--- config.mk ---
export PLATFORM = asap7
export DESIGN_NAME = uart_block_loader_flat
export DESIGN_NICKNAME = d
export VERILOG_FILES = /design/src/rtl/uart_block_loader_if.sv /design/src/rtl/uart_block_loader.sv /design/src/flat_wrapper.sv
export SDC_FILE = /design/constraint.sdc
export NUM_CORES = 2
export LEC_CHECK = 0
export BUFFER_PORTS_ARGS = -buffer_cell BUFx3_ASAP7_75t_R
export CAP_MARGIN = 20
export CORE_AREA = 1 1 31.8 55
export CORNER = BC
export CTS_CLUSTER_DIAMETER = 50
export CTS_CLUSTER_SIZE = 24
export DETAILED_ROUTE_END_ITERATION = 10
export DIE_AREA = 0 0 32.8 56
export PLACE_DENSITY = 0.55
export SLEW_MARGIN = 40
export SYNTH_ARGS = -nofsm -noshare
export SYNTH_HDL_FRONTEND = slang
export SYNTH_SLANG_ARGS = --single-unit
--- constraint.sdc ---
# times in ps, capacitances in fF
create_clock -name clk -period 350 [get_ports clk]
set_clock_uncertainty 15 [all_clocks]
set_input_delay 35 -clock clk [delete_from_list [all_inputs] [get_ports clk]]
set_output_delay 35 -clock clk [all_outputs]
set_load 2 [all_outputs]
--- src/rtl/uart_block_loader_if.sv ---
// Host-side bundle of the UART block loader: serial input, SHA handshake and status.
// The master modport is the loader itself; the slave modport is whoever drives the line and watches the block.
interface uart_block_loader_if #(
   parameter int BLOCK_BYTES = 64
) ();
   localparam int BLOCK_BITS = BLOCK_BYTES * 8;
   localparam int CNT_W      = $clog2(BLOCK_BYTES + 1);

   logic                  i_uart_rx;
   logic                  i_hash_done;
   logic [BLOCK_BITS-1:0] o_data;
   logic                  o_sha_start;
   logic                  o_busy;
   logic [CNT_W-1:0]      o_byte_cnt;
   logic                  o_frame_err;
   logic                  o_overrun;

   modport master (
      input  i_uart_rx,
      input  i_hash_done,
      output o_data,
      output o_sha_start,
      output o_busy,
      output o_byte_cnt,
      output o_frame_err,
      output o_overrun
   );

   modport slave (
      output i_uart_rx,
      output i_hash_done,
      input  o_data,
      input  o_sha_start,
      input  o_busy,
      input  o_byte_cnt,
      input  o_frame_err,
      input  o_overrun
   );
endinterface

--- src/rtl/uart_block_loader.sv ---
// 8N1 UART receiver feeding a byte packer that hands complete 512-bit blocks to a SHA-256 core
// and refuses new input until the core signals completion.
module uart_block_loader #(
   parameter int CLKS_PER_BIT      = 87,
   parameter int BLOCK_BYTES       = 64,
   parameter int IDLE_TIMEOUT_BITS = 16
) (
   input  logic                 clk,
   input  logic                 rst,
   uart_block_loader_if.master  bus
);
   localparam int BLOCK_BITS = BLOCK_BYTES * 8;
   localparam int CNT_W      = $clog2(BLOCK_BYTES + 1);
   localparam int CPB_W      = $clog2(CLKS_PER_BIT);
   localparam int TIMEOUT    = IDLE_TIMEOUT_BITS * CLKS_PER_BIT;
   localparam int SIL_W      = $clog2(TIMEOUT);

   localparam logic [CPB_W-1:0] BIT_LAST  = CPB_W'(CLKS_PER_BIT - 1);
   localparam logic [CPB_W-1:0] HALF_BIT  = CPB_W'((CLKS_PER_BIT - 1) / 2);
   localparam logic [CNT_W-1:0] BYTE_LAST = CNT_W'(BLOCK_BYTES - 1);
   localparam logic [SIL_W-1:0] SIL_LAST  = SIL_W'(TIMEOUT - 1);

   typedef enum logic [2:0] {R_IDLE, R_START, R_DATA, R_STOP, R_BREAK} rx_state_t;
   typedef enum logic {A_FILL, A_WAIT} asm_state_t;

   // ---------------------------------------------------------------- input synchroniser
   logic rx_meta, rx_sync;

   always_ff @(posedge clk) begin
      if (rst) begin
         rx_meta <= 1'b1;
         rx_sync <= 1'b1;
      end else begin
         rx_meta <= bus.i_uart_rx;
         rx_sync <= rx_meta;
      end
   end

   // ---------------------------------------------------------------- UART receiver
   rx_state_t        rx_state, rx_state_n;
   logic [CPB_W-1:0] clk_cnt, clk_cnt_n;
   logic [2:0]       bit_idx, bit_idx_n;
   logic [7:0]       rx_byte, rx_byte_n;
   logic             rx_valid, rx_valid_n;
   logic             frame_err_n;

   always_ff @(posedge clk) begin
      if (rst) begin
         rx_state        <= R_IDLE;
         clk_cnt         <= '0;
         bit_idx         <= '0;
         rx_byte         <= '0;
         rx_valid        <= 1'b0;
         bus.o_frame_err <= 1'b0;
      end else begin
         // NOTE: state registers use non-blocking assignments so every flop samples pre-edge values.
         rx_state        <= rx_state_n;
         clk_cnt         <= clk_cnt_n;
         bit_idx         <= bit_idx_n;
         rx_byte         <= rx_byte_n;
         rx_valid        <= rx_valid_n;
         bus.o_frame_err <= frame_err_n;
      end
   end

   always_comb begin
      // NOTE: every output of this block gets a default first, otherwise unassigned paths infer latches.
      rx_state_n  = rx_state;
      clk_cnt_n   = clk_cnt;
      bit_idx_n   = bit_idx;
      rx_byte_n   = rx_byte;
      rx_valid_n  = 1'b0;
      frame_err_n = 1'b0;
      unique case (rx_state)
         R_IDLE: begin
            if (!rx_sync) begin
               rx_state_n = R_START;
               clk_cnt_n  = '0;
            end
         end
         R_START: begin
            if (clk_cnt == HALF_BIT) begin
               clk_cnt_n = '0;
               bit_idx_n = '0;
               // A start bit that has gone high again by mid-bit was only a glitch.
               rx_state_n = rx_sync ? R_IDLE : R_DATA;
            end else begin
               clk_cnt_n = clk_cnt + 1'b1;
            end
         end
         R_DATA: begin
            if (clk_cnt == BIT_LAST) begin
               clk_cnt_n = '0;
               rx_byte_n = {rx_sync, rx_byte[7:1]};
               if (bit_idx == 3'd7) rx_state_n = R_STOP;
               else                 bit_idx_n  = bit_idx + 1'b1;
            end else begin
               clk_cnt_n = clk_cnt + 1'b1;
            end
         end
         R_STOP: begin
            if (clk_cnt == BIT_LAST) begin
               clk_cnt_n = '0;
               if (rx_sync) begin
                  rx_valid_n = 1'b1;
                  rx_state_n = R_IDLE;
               end else begin
                  frame_err_n = 1'b1;
                  rx_state_n  = R_BREAK;
               end
            end else begin
               clk_cnt_n = clk_cnt + 1'b1;
            end
         end
         R_BREAK: begin
            if (rx_sync) rx_state_n = R_IDLE;
         end
         default: rx_state_n = R_IDLE;
      endcase
   end

   // ---------------------------------------------------------------- block assembler
   asm_state_t            a_state, a_state_n;
   logic [BLOCK_BITS-1:0] buffer;
   logic [BLOCK_BITS-1:0] shifted;
   logic [SIL_W-1:0]      silence;
   logic                  hash_done_q;
   logic                  hash_rise;
   logic                  accept, complete, drop, release_busy, timeout_hit;

   assign shifted   = {buffer[BLOCK_BITS-9:0], rx_byte};
   assign hash_rise = bus.i_hash_done & ~hash_done_q;

   // Silence only accumulates while a partial block sits idle with the receiver waiting for a start bit.
   assign timeout_hit = (a_state == A_FILL) && (bus.o_byte_cnt != '0) && !rx_valid &&
                        (rx_state == R_IDLE) && (silence == SIL_LAST);

   always_comb begin
      a_state_n    = a_state;
      accept       = 1'b0;
      complete     = 1'b0;
      drop         = 1'b0;
      release_busy = 1'b0;
      unique case (a_state)
         A_FILL: begin
            if (rx_valid) begin
               accept = 1'b1;
               if (bus.o_byte_cnt == BYTE_LAST) begin
                  complete  = 1'b1;
                  a_state_n = A_WAIT;
               end
            end
         end
         A_WAIT: begin
            drop = rx_valid;
            if (hash_rise) begin
               release_busy = 1'b1;
               a_state_n    = A_FILL;
            end
         end
         default: a_state_n = A_FILL;
      endcase
   end

   always_ff @(posedge clk) begin
      if (rst) begin
         silence <= '0;
      end else if ((a_state != A_FILL) || (bus.o_byte_cnt == '0) || rx_valid ||
                   (rx_state != R_IDLE) || timeout_hit) begin
         silence <= '0;
      end else begin
         silence <= silence + 1'b1;
      end
   end

   always_ff @(posedge clk) begin
      if (rst) begin
         a_state         <= A_FILL;
         // NOTE: the block buffer is reset along with control state so a reset mid-block leaves no stale bytes.
         buffer          <= '0;
         bus.o_data      <= '0;
         bus.o_byte_cnt  <= '0;
         bus.o_sha_start <= 1'b0;
         bus.o_busy      <= 1'b0;
         bus.o_overrun   <= 1'b0;
         hash_done_q     <= 1'b0;
      end else begin
         a_state         <= a_state_n;
         hash_done_q     <= bus.i_hash_done;
         bus.o_sha_start <= complete;
         bus.o_overrun   <= drop;
         if (accept) begin
            buffer <= shifted;
            if (complete) begin
               bus.o_data     <= shifted;
               bus.o_byte_cnt <= '0;
               bus.o_busy     <= 1'b1;
            end else begin
               bus.o_byte_cnt <= bus.o_byte_cnt + 1'b1;
            end
         end else if (timeout_hit) begin
            buffer         <= '0;
            bus.o_byte_cnt <= '0;
         end
         if (release_busy) bus.o_busy <= 1'b0;
      end
   end
endmodule

--- src/flat_wrapper.sv ---
// flat-port wrapper written by rule: the top's interface ports become plain ports
module uart_block_loader_flat 
#(
   parameter int CLKS_PER_BIT      = 87,
   parameter int BLOCK_BYTES       = 64,
   parameter int IDLE_TIMEOUT_BITS = 16
)
  (clk, rst, bus_i_uart_rx, bus_i_hash_done, bus_o_data, bus_o_sha_start, bus_o_busy, bus_o_byte_cnt, bus_o_frame_err, bus_o_overrun);
  uart_block_loader_if #(.BLOCK_BYTES(BLOCK_BYTES)) bus_i ();
  input  logic clk;
  input  logic rst;
  input wire logic [$bits(bus_i.i_uart_rx)-1:0] bus_i_uart_rx;
  input wire logic [$bits(bus_i.i_hash_done)-1:0] bus_i_hash_done;
  output wire logic [$bits(bus_i.o_data)-1:0] bus_o_data;
  output wire logic [$bits(bus_i.o_sha_start)-1:0] bus_o_sha_start;
  output wire logic [$bits(bus_i.o_busy)-1:0] bus_o_busy;
  output wire logic [$bits(bus_i.o_byte_cnt)-1:0] bus_o_byte_cnt;
  output wire logic [$bits(bus_i.o_frame_err)-1:0] bus_o_frame_err;
  output wire logic [$bits(bus_i.o_overrun)-1:0] bus_o_overrun;
  assign bus_i.i_uart_rx = bus_i_uart_rx;
  assign bus_i.i_hash_done = bus_i_hash_done;
  assign bus_o_data = bus_i.o_data;
  assign bus_o_sha_start = bus_i.o_sha_start;
  assign bus_o_busy = bus_i.o_busy;
  assign bus_o_byte_cnt = bus_i.o_byte_cnt;
  assign bus_o_frame_err = bus_i.o_frame_err;
  assign bus_o_overrun = bus_i.o_overrun;
  uart_block_loader #(.CLKS_PER_BIT(CLKS_PER_BIT), .BLOCK_BYTES(BLOCK_BYTES), .IDLE_TIMEOUT_BITS(IDLE_TIMEOUT_BITS)) u_core (.clk(clk), .rst(rst), .bus(bus_i));
endmodule
==> reports/qor_table.md <==
| Group | Result | Reported |
|:---|:---|:---|
| sta | Post-route minimum period | 322 ps |
| clocking | Hold Buf Count CTS | 15 |
| clocking | Clock tree buffer depth | 3 |
| power | Relative contribution of combinational cells to total power | 2.7% |
| die | Vertical extent of the die | 56 um |
| die | CORE AREA | 1650 um^2 |
| die | Starting density of the core | 34.9% |
| synthesis | Post-synth ARST share | 0% |
| global route | First-pass GRT wire length | 19,400 um |
| sta | Setup Viol. Count Final | 0 |
| cells and area | Share of final-layout standard cells stronger than drive strength 1 | 28.0% |
| sta | Slew at the pin closest to its max-slew limit | 185 ps |
| critical path | CP cell instances | OR3x1, OR2x2, OR5x2, BUFx6f, BUFx6f, NAND2x1, OA211x2 |
| synthesis | Unique cell type count in the Yosys netlist | 33 |
| cells and area | Final Util | 39.2% |
| clocking | Clock transition at the registers of the reported paths | 15 ps |
| sta | Hold Fails Final Rpt | 0 |
| synthesis | Number of instances in the synthesized netlist | 4,147 |
| clocking | Num CTS Buffers | 50 |
| placement | Port bufs | 526 |
| detailed routing | Routed WL per cell | 2.59 um |
| detailed routing | Total vias in the final route | 35,600 |
| synthesis | Cell type with the highest aggregate area in the netlist | DFFHQNx1_ASAP7_75t_R |
| cells and area | Commonest non-fill, non-tap cell in the layout | DFFHQNx1_ASAP7_75t_R |
| placement | Half-perimeter wire length of the detailed placement result | 9350 um |
| detailed routing | DRC | 0 |
| global route | Pin count of the biggest net entering global routing | 89 |
| sta | Total negative slack | 0 ps |
| sta | Part of the cycle the worst path needs | 92.1% |
| critical path | Type of destination of the critical path | register |
| power | Net Sw Frac | 20.8% |
| placement | Count of placed standard cells including taps | 4,973 |
| synthesis | Main area contributors after synthesis | DFFHQNx1_ASAP7_75t_R, OA211x2_ASAP7_75t_R, OAI22x1_ASAP7_75t_R |
| global route | Leftover overflow at the end of global routing | 0 |
| critical path | Highest fanout seen on the critical path | 59 |
| cells and area | Non-Filler Instances | 5,041 |
| power | Net switching power | 1.71 mW |
| critical path | Largest incremental delay on the critical path | 46 ps |
| sta | Achievable frequency | 3100 MHz |
| synthesis | Syn nets | 4,151 |
| critical path | Arrival time of the worst setup path | 368 ps |
| placement | Routability cong. | 0.558 |
| critical path | Critical path data required time | 396 ps |
| critical path | Worst Path Class, Setup | reg2reg |
| placement | Area after DPL | 624 um^2 |
| cells and area | Count of inserted antenna diode cells | 0 |
| cells and area | Highest-count cells in the layout ignoring fill and taps | DFFHQNx1_ASAP7_75t_R, INVx1_ASAP7_75t_R, BUFx3_ASAP7_75t_R, NAND2x1_ASAP7_75t_R, OA211x2_ASAP7_75t_R |
| critical path | Most common cell on crit path | BUFx6f_ASAP7_75t_R |
| power | Reg power frac | 55.8% |
| die | Horizontal extent of the die | 32.8 um |
| clocking | H-tree levels | 2 |
| die | Std-Cell Rows | 199 |
| cells and area | Signed area change from the synthesized netlist to the final layout | 12.3% |
| critical path | CP max-delay cell | DFFHQNx1_ASAP7_75t_R |
| clocking | CTS Root Buffer Type | BUFx16f_ASAP7_75t_R |
| synthesis | Avg Synthesized Cell Area | 0.139 um^2 |
| clocking | Post-CTS Setup Bufs | 0 |
| sta | RSZ-0062 raised after global routing | false |
| power | Overall power of the completed layout | 8.23 mW |
| clocking | Insertion delay to the later sink of the worst-skew pair | 78 ps |
| detailed routing | Routed wire length | 13,100 um |
| die | Number of top-level design ports | 527 |
| power | Leak | 416 nW |
| sta | Worst max-slew margin expressed relative to the limit | 42.3% |
| clocking | Total of cells resized after clock tree synthesis | 0 |
| synthesis | Part of the Yosys area used for sequential elements | 53.8% |
| detailed routing | Number of optimization iterations in the first detailed-route pass | 4 |
| global route | Overall fraction of global-route tracks in use | 8.22% |
| clocking | TritonCTS clock tree | built |
| cells and area | Final net count | 4,546 |
| critical path | Nature of the critical path startpoint | register |
| cells and area | Fillcell total | 7,912 |
| detailed routing | Number of violations reported at the end of detailed-routing iteration 0 | 1,182 |
| synthesis | Ys Warns | 1 |
| die | Die area | 1840 um^2 |
| synthesis | Mapped Area | 577 um^2 |
| global route | Via count of the first global-routing pass | 32,500 |
| status | Result of the run | complete, no violations |
| power | Maximum vdd ir drop | 0.00573 V |
| synthesis | Fraction of post-synthesis cell area in the top cell type by area | 53.8% |
| cells and area | Final standard cell area without fillers | 647 um^2 |
| clocking | TritonCTS Sinks | 1,064 |
| power | PD cells | 12,700 nW/um^2 |
| job | Number of max-capacitance violations reported | 0 |
| detailed routing | Detail Route Antenna Nets | 0 |
| power | Part of the power in the clock network | 41.6% |
| power | Internal cell power | 6.51 mW |
| sta | Fin. max-slew vios | 0 |
| detailed routing | Drt via density | 7.07 |
| hold path | Worst Hold Class | reg2reg |
| synthesis | Count of state elements after synthesis | 1,064 |
| synthesis | Most used flip-flop cell after synthesis | DFFHQNx1_ASAP7_75t_R |
stage by stage:
stage	hold slack (ps)	setup slack [ps]
global placement	16.0	48.5
finish	16.0	27.8
CTS	2.05	37.3
detailed placement	15.6	50.5
global route	9.82	9.76
floorplan	15.4	101
logic make-up after synthesis:
logic type	Yosys count	share of synthesized area [%]
buf+inv	1369	12.5
simple gates	638	9.84
xor+xnor	6	0.167
flops	1064	53.8
compound gates	1070	23.7
cells in the mapped netlist, types with 2 or more instances:
library cell and count:
AOI21x1_ASAP7_75t_R 4, OR4x1_ASAP7_75t_R 12, NOR2x1_ASAP7_75t_R 7, OAI21x1_ASAP7_75t_R 6
OR5x1_ASAP7_75t_R 8, BUFx6f_ASAP7_75t_R 9, AND4x1_ASAP7_75t_R 10, AO22x1_ASAP7_75t_R 3
AND5x1_ASAP7_75t_R 2, OR2x2_ASAP7_75t_R 5, AO32x1_ASAP7_75t_R 101, AO21x1_ASAP7_75t_R 15
BUFx4f_ASAP7_75t_R 37, AND2x2_ASAP7_75t_R 17, NOR3x1_ASAP7_75t_R 3, OAI22x1_ASAP7_75t_R 406
OA211x2_ASAP7_75t_R 522, OR3x1_ASAP7_75t_R 18, NAND2x1_ASAP7_75t_R 537, OA21x2_ASAP7_75t_R 6
INVx1_ASAP7_75t_R 1059, XNOR2x2_ASAP7_75t_R 5, BUFx3_ASAP7_75t_R 54, OA31x2_ASAP7_75t_R 3
DFFHQNx1_ASAP7_75t_R 1064, BUFx2_ASAP7_75t_R 210, AND3x1_ASAP7_75t_R 18
sequential cells by signal, indices dropped and copies added (netlist names):
| name | count |
|---|---|
| u_core.a_state | 1 |
| u_core.silence | 11 |
| u_core.rx_sync | 1 |
| u_core.buffer | 504 |
| u_core.clk_cnt | 7 |
| u_core.hash_done_q | 1 |
| u_core.rx_byte | 8 |
| u_core.bus.o_busy | 1 |
| u_core.bus.o_byte_cnt | 7 |
| u_core.bus.o_data | 512 |
| u_core.bus.o_frame_err | 1 |
| u_core.rx_state | 3 |
| u_core.bus.o_sha_start | 1 |
| u_core.rx_meta | 1 |
| u_core.bit_idx | 3 |
| u_core.rx_valid | 1 |
| u_core.bus.o_overrun | 1 |
power groups by stage:
stage	Sequential (mW)	Clock, mW	Combinational, mW
after floorplan	4.74	0	0.209
after global placement	4.75	0	0.216
after detailed placement	4.75	0	0.216
after CTS	4.60	3.48	0.220
after global routing	4.58	3.59	0.229
final	4.59	3.42	0.219
path summary, 6_finish.rpt:
kind / from / endpoint / slack, ps / cells after the start
worst min-delay path: u_core.rx_meta / u_core.rx_sync / 16 / 1
worst min register to register: u_core.rx_meta / u_core.rx_sync / 16 / 1
worst max register to register: u_core.bus.o_byte_cnt[1] / u_core.bus.o_data[174] / 28 / 7
worst max-delay path: u_core.bus.o_byte_cnt[1] / u_core.bus.o_data[174] / 28 / 7
area by class of cell:
class | count | area [um^2] | area share, %
Timing Repair Buffer | 653 | 59.6 | 9.21
Clock buffer | 50 | 21.3 | 3.29
Multi-Input combinational cell | 1714 | 194 | 30.0
Sequential cell | 1064 | 310 | 47.9
Tap cell | 498 | 14.5 | 2.24
Inverter | 1059 | 46.3 | 7.16
Clock inverter | 3 | 1.04 | 0.160
metal layers:
metal / vias to the layer above / GRT usage (%) / wire length (um)
M1: 14200 / - / -
M2: 19700 / 20.0 / 5520
M3: 1498 / 16.8 / 6390
M4: 254 / 1.82 / 864
M5: 0 / 1.39 / 286
M6: 0 / 0 / 0
M7: - / 0 / 0
critical path, delay by kind of cell (launching register included):
| kind | cells | cell delay (ps) |
|---|---|---|
| buf+inv | 2 | 40 |
| compound gates | 1 | 23 |
| flops | 1 | 46 |
| simple gates | 4 | 124 |
Power figures use the tool's default switching activity.
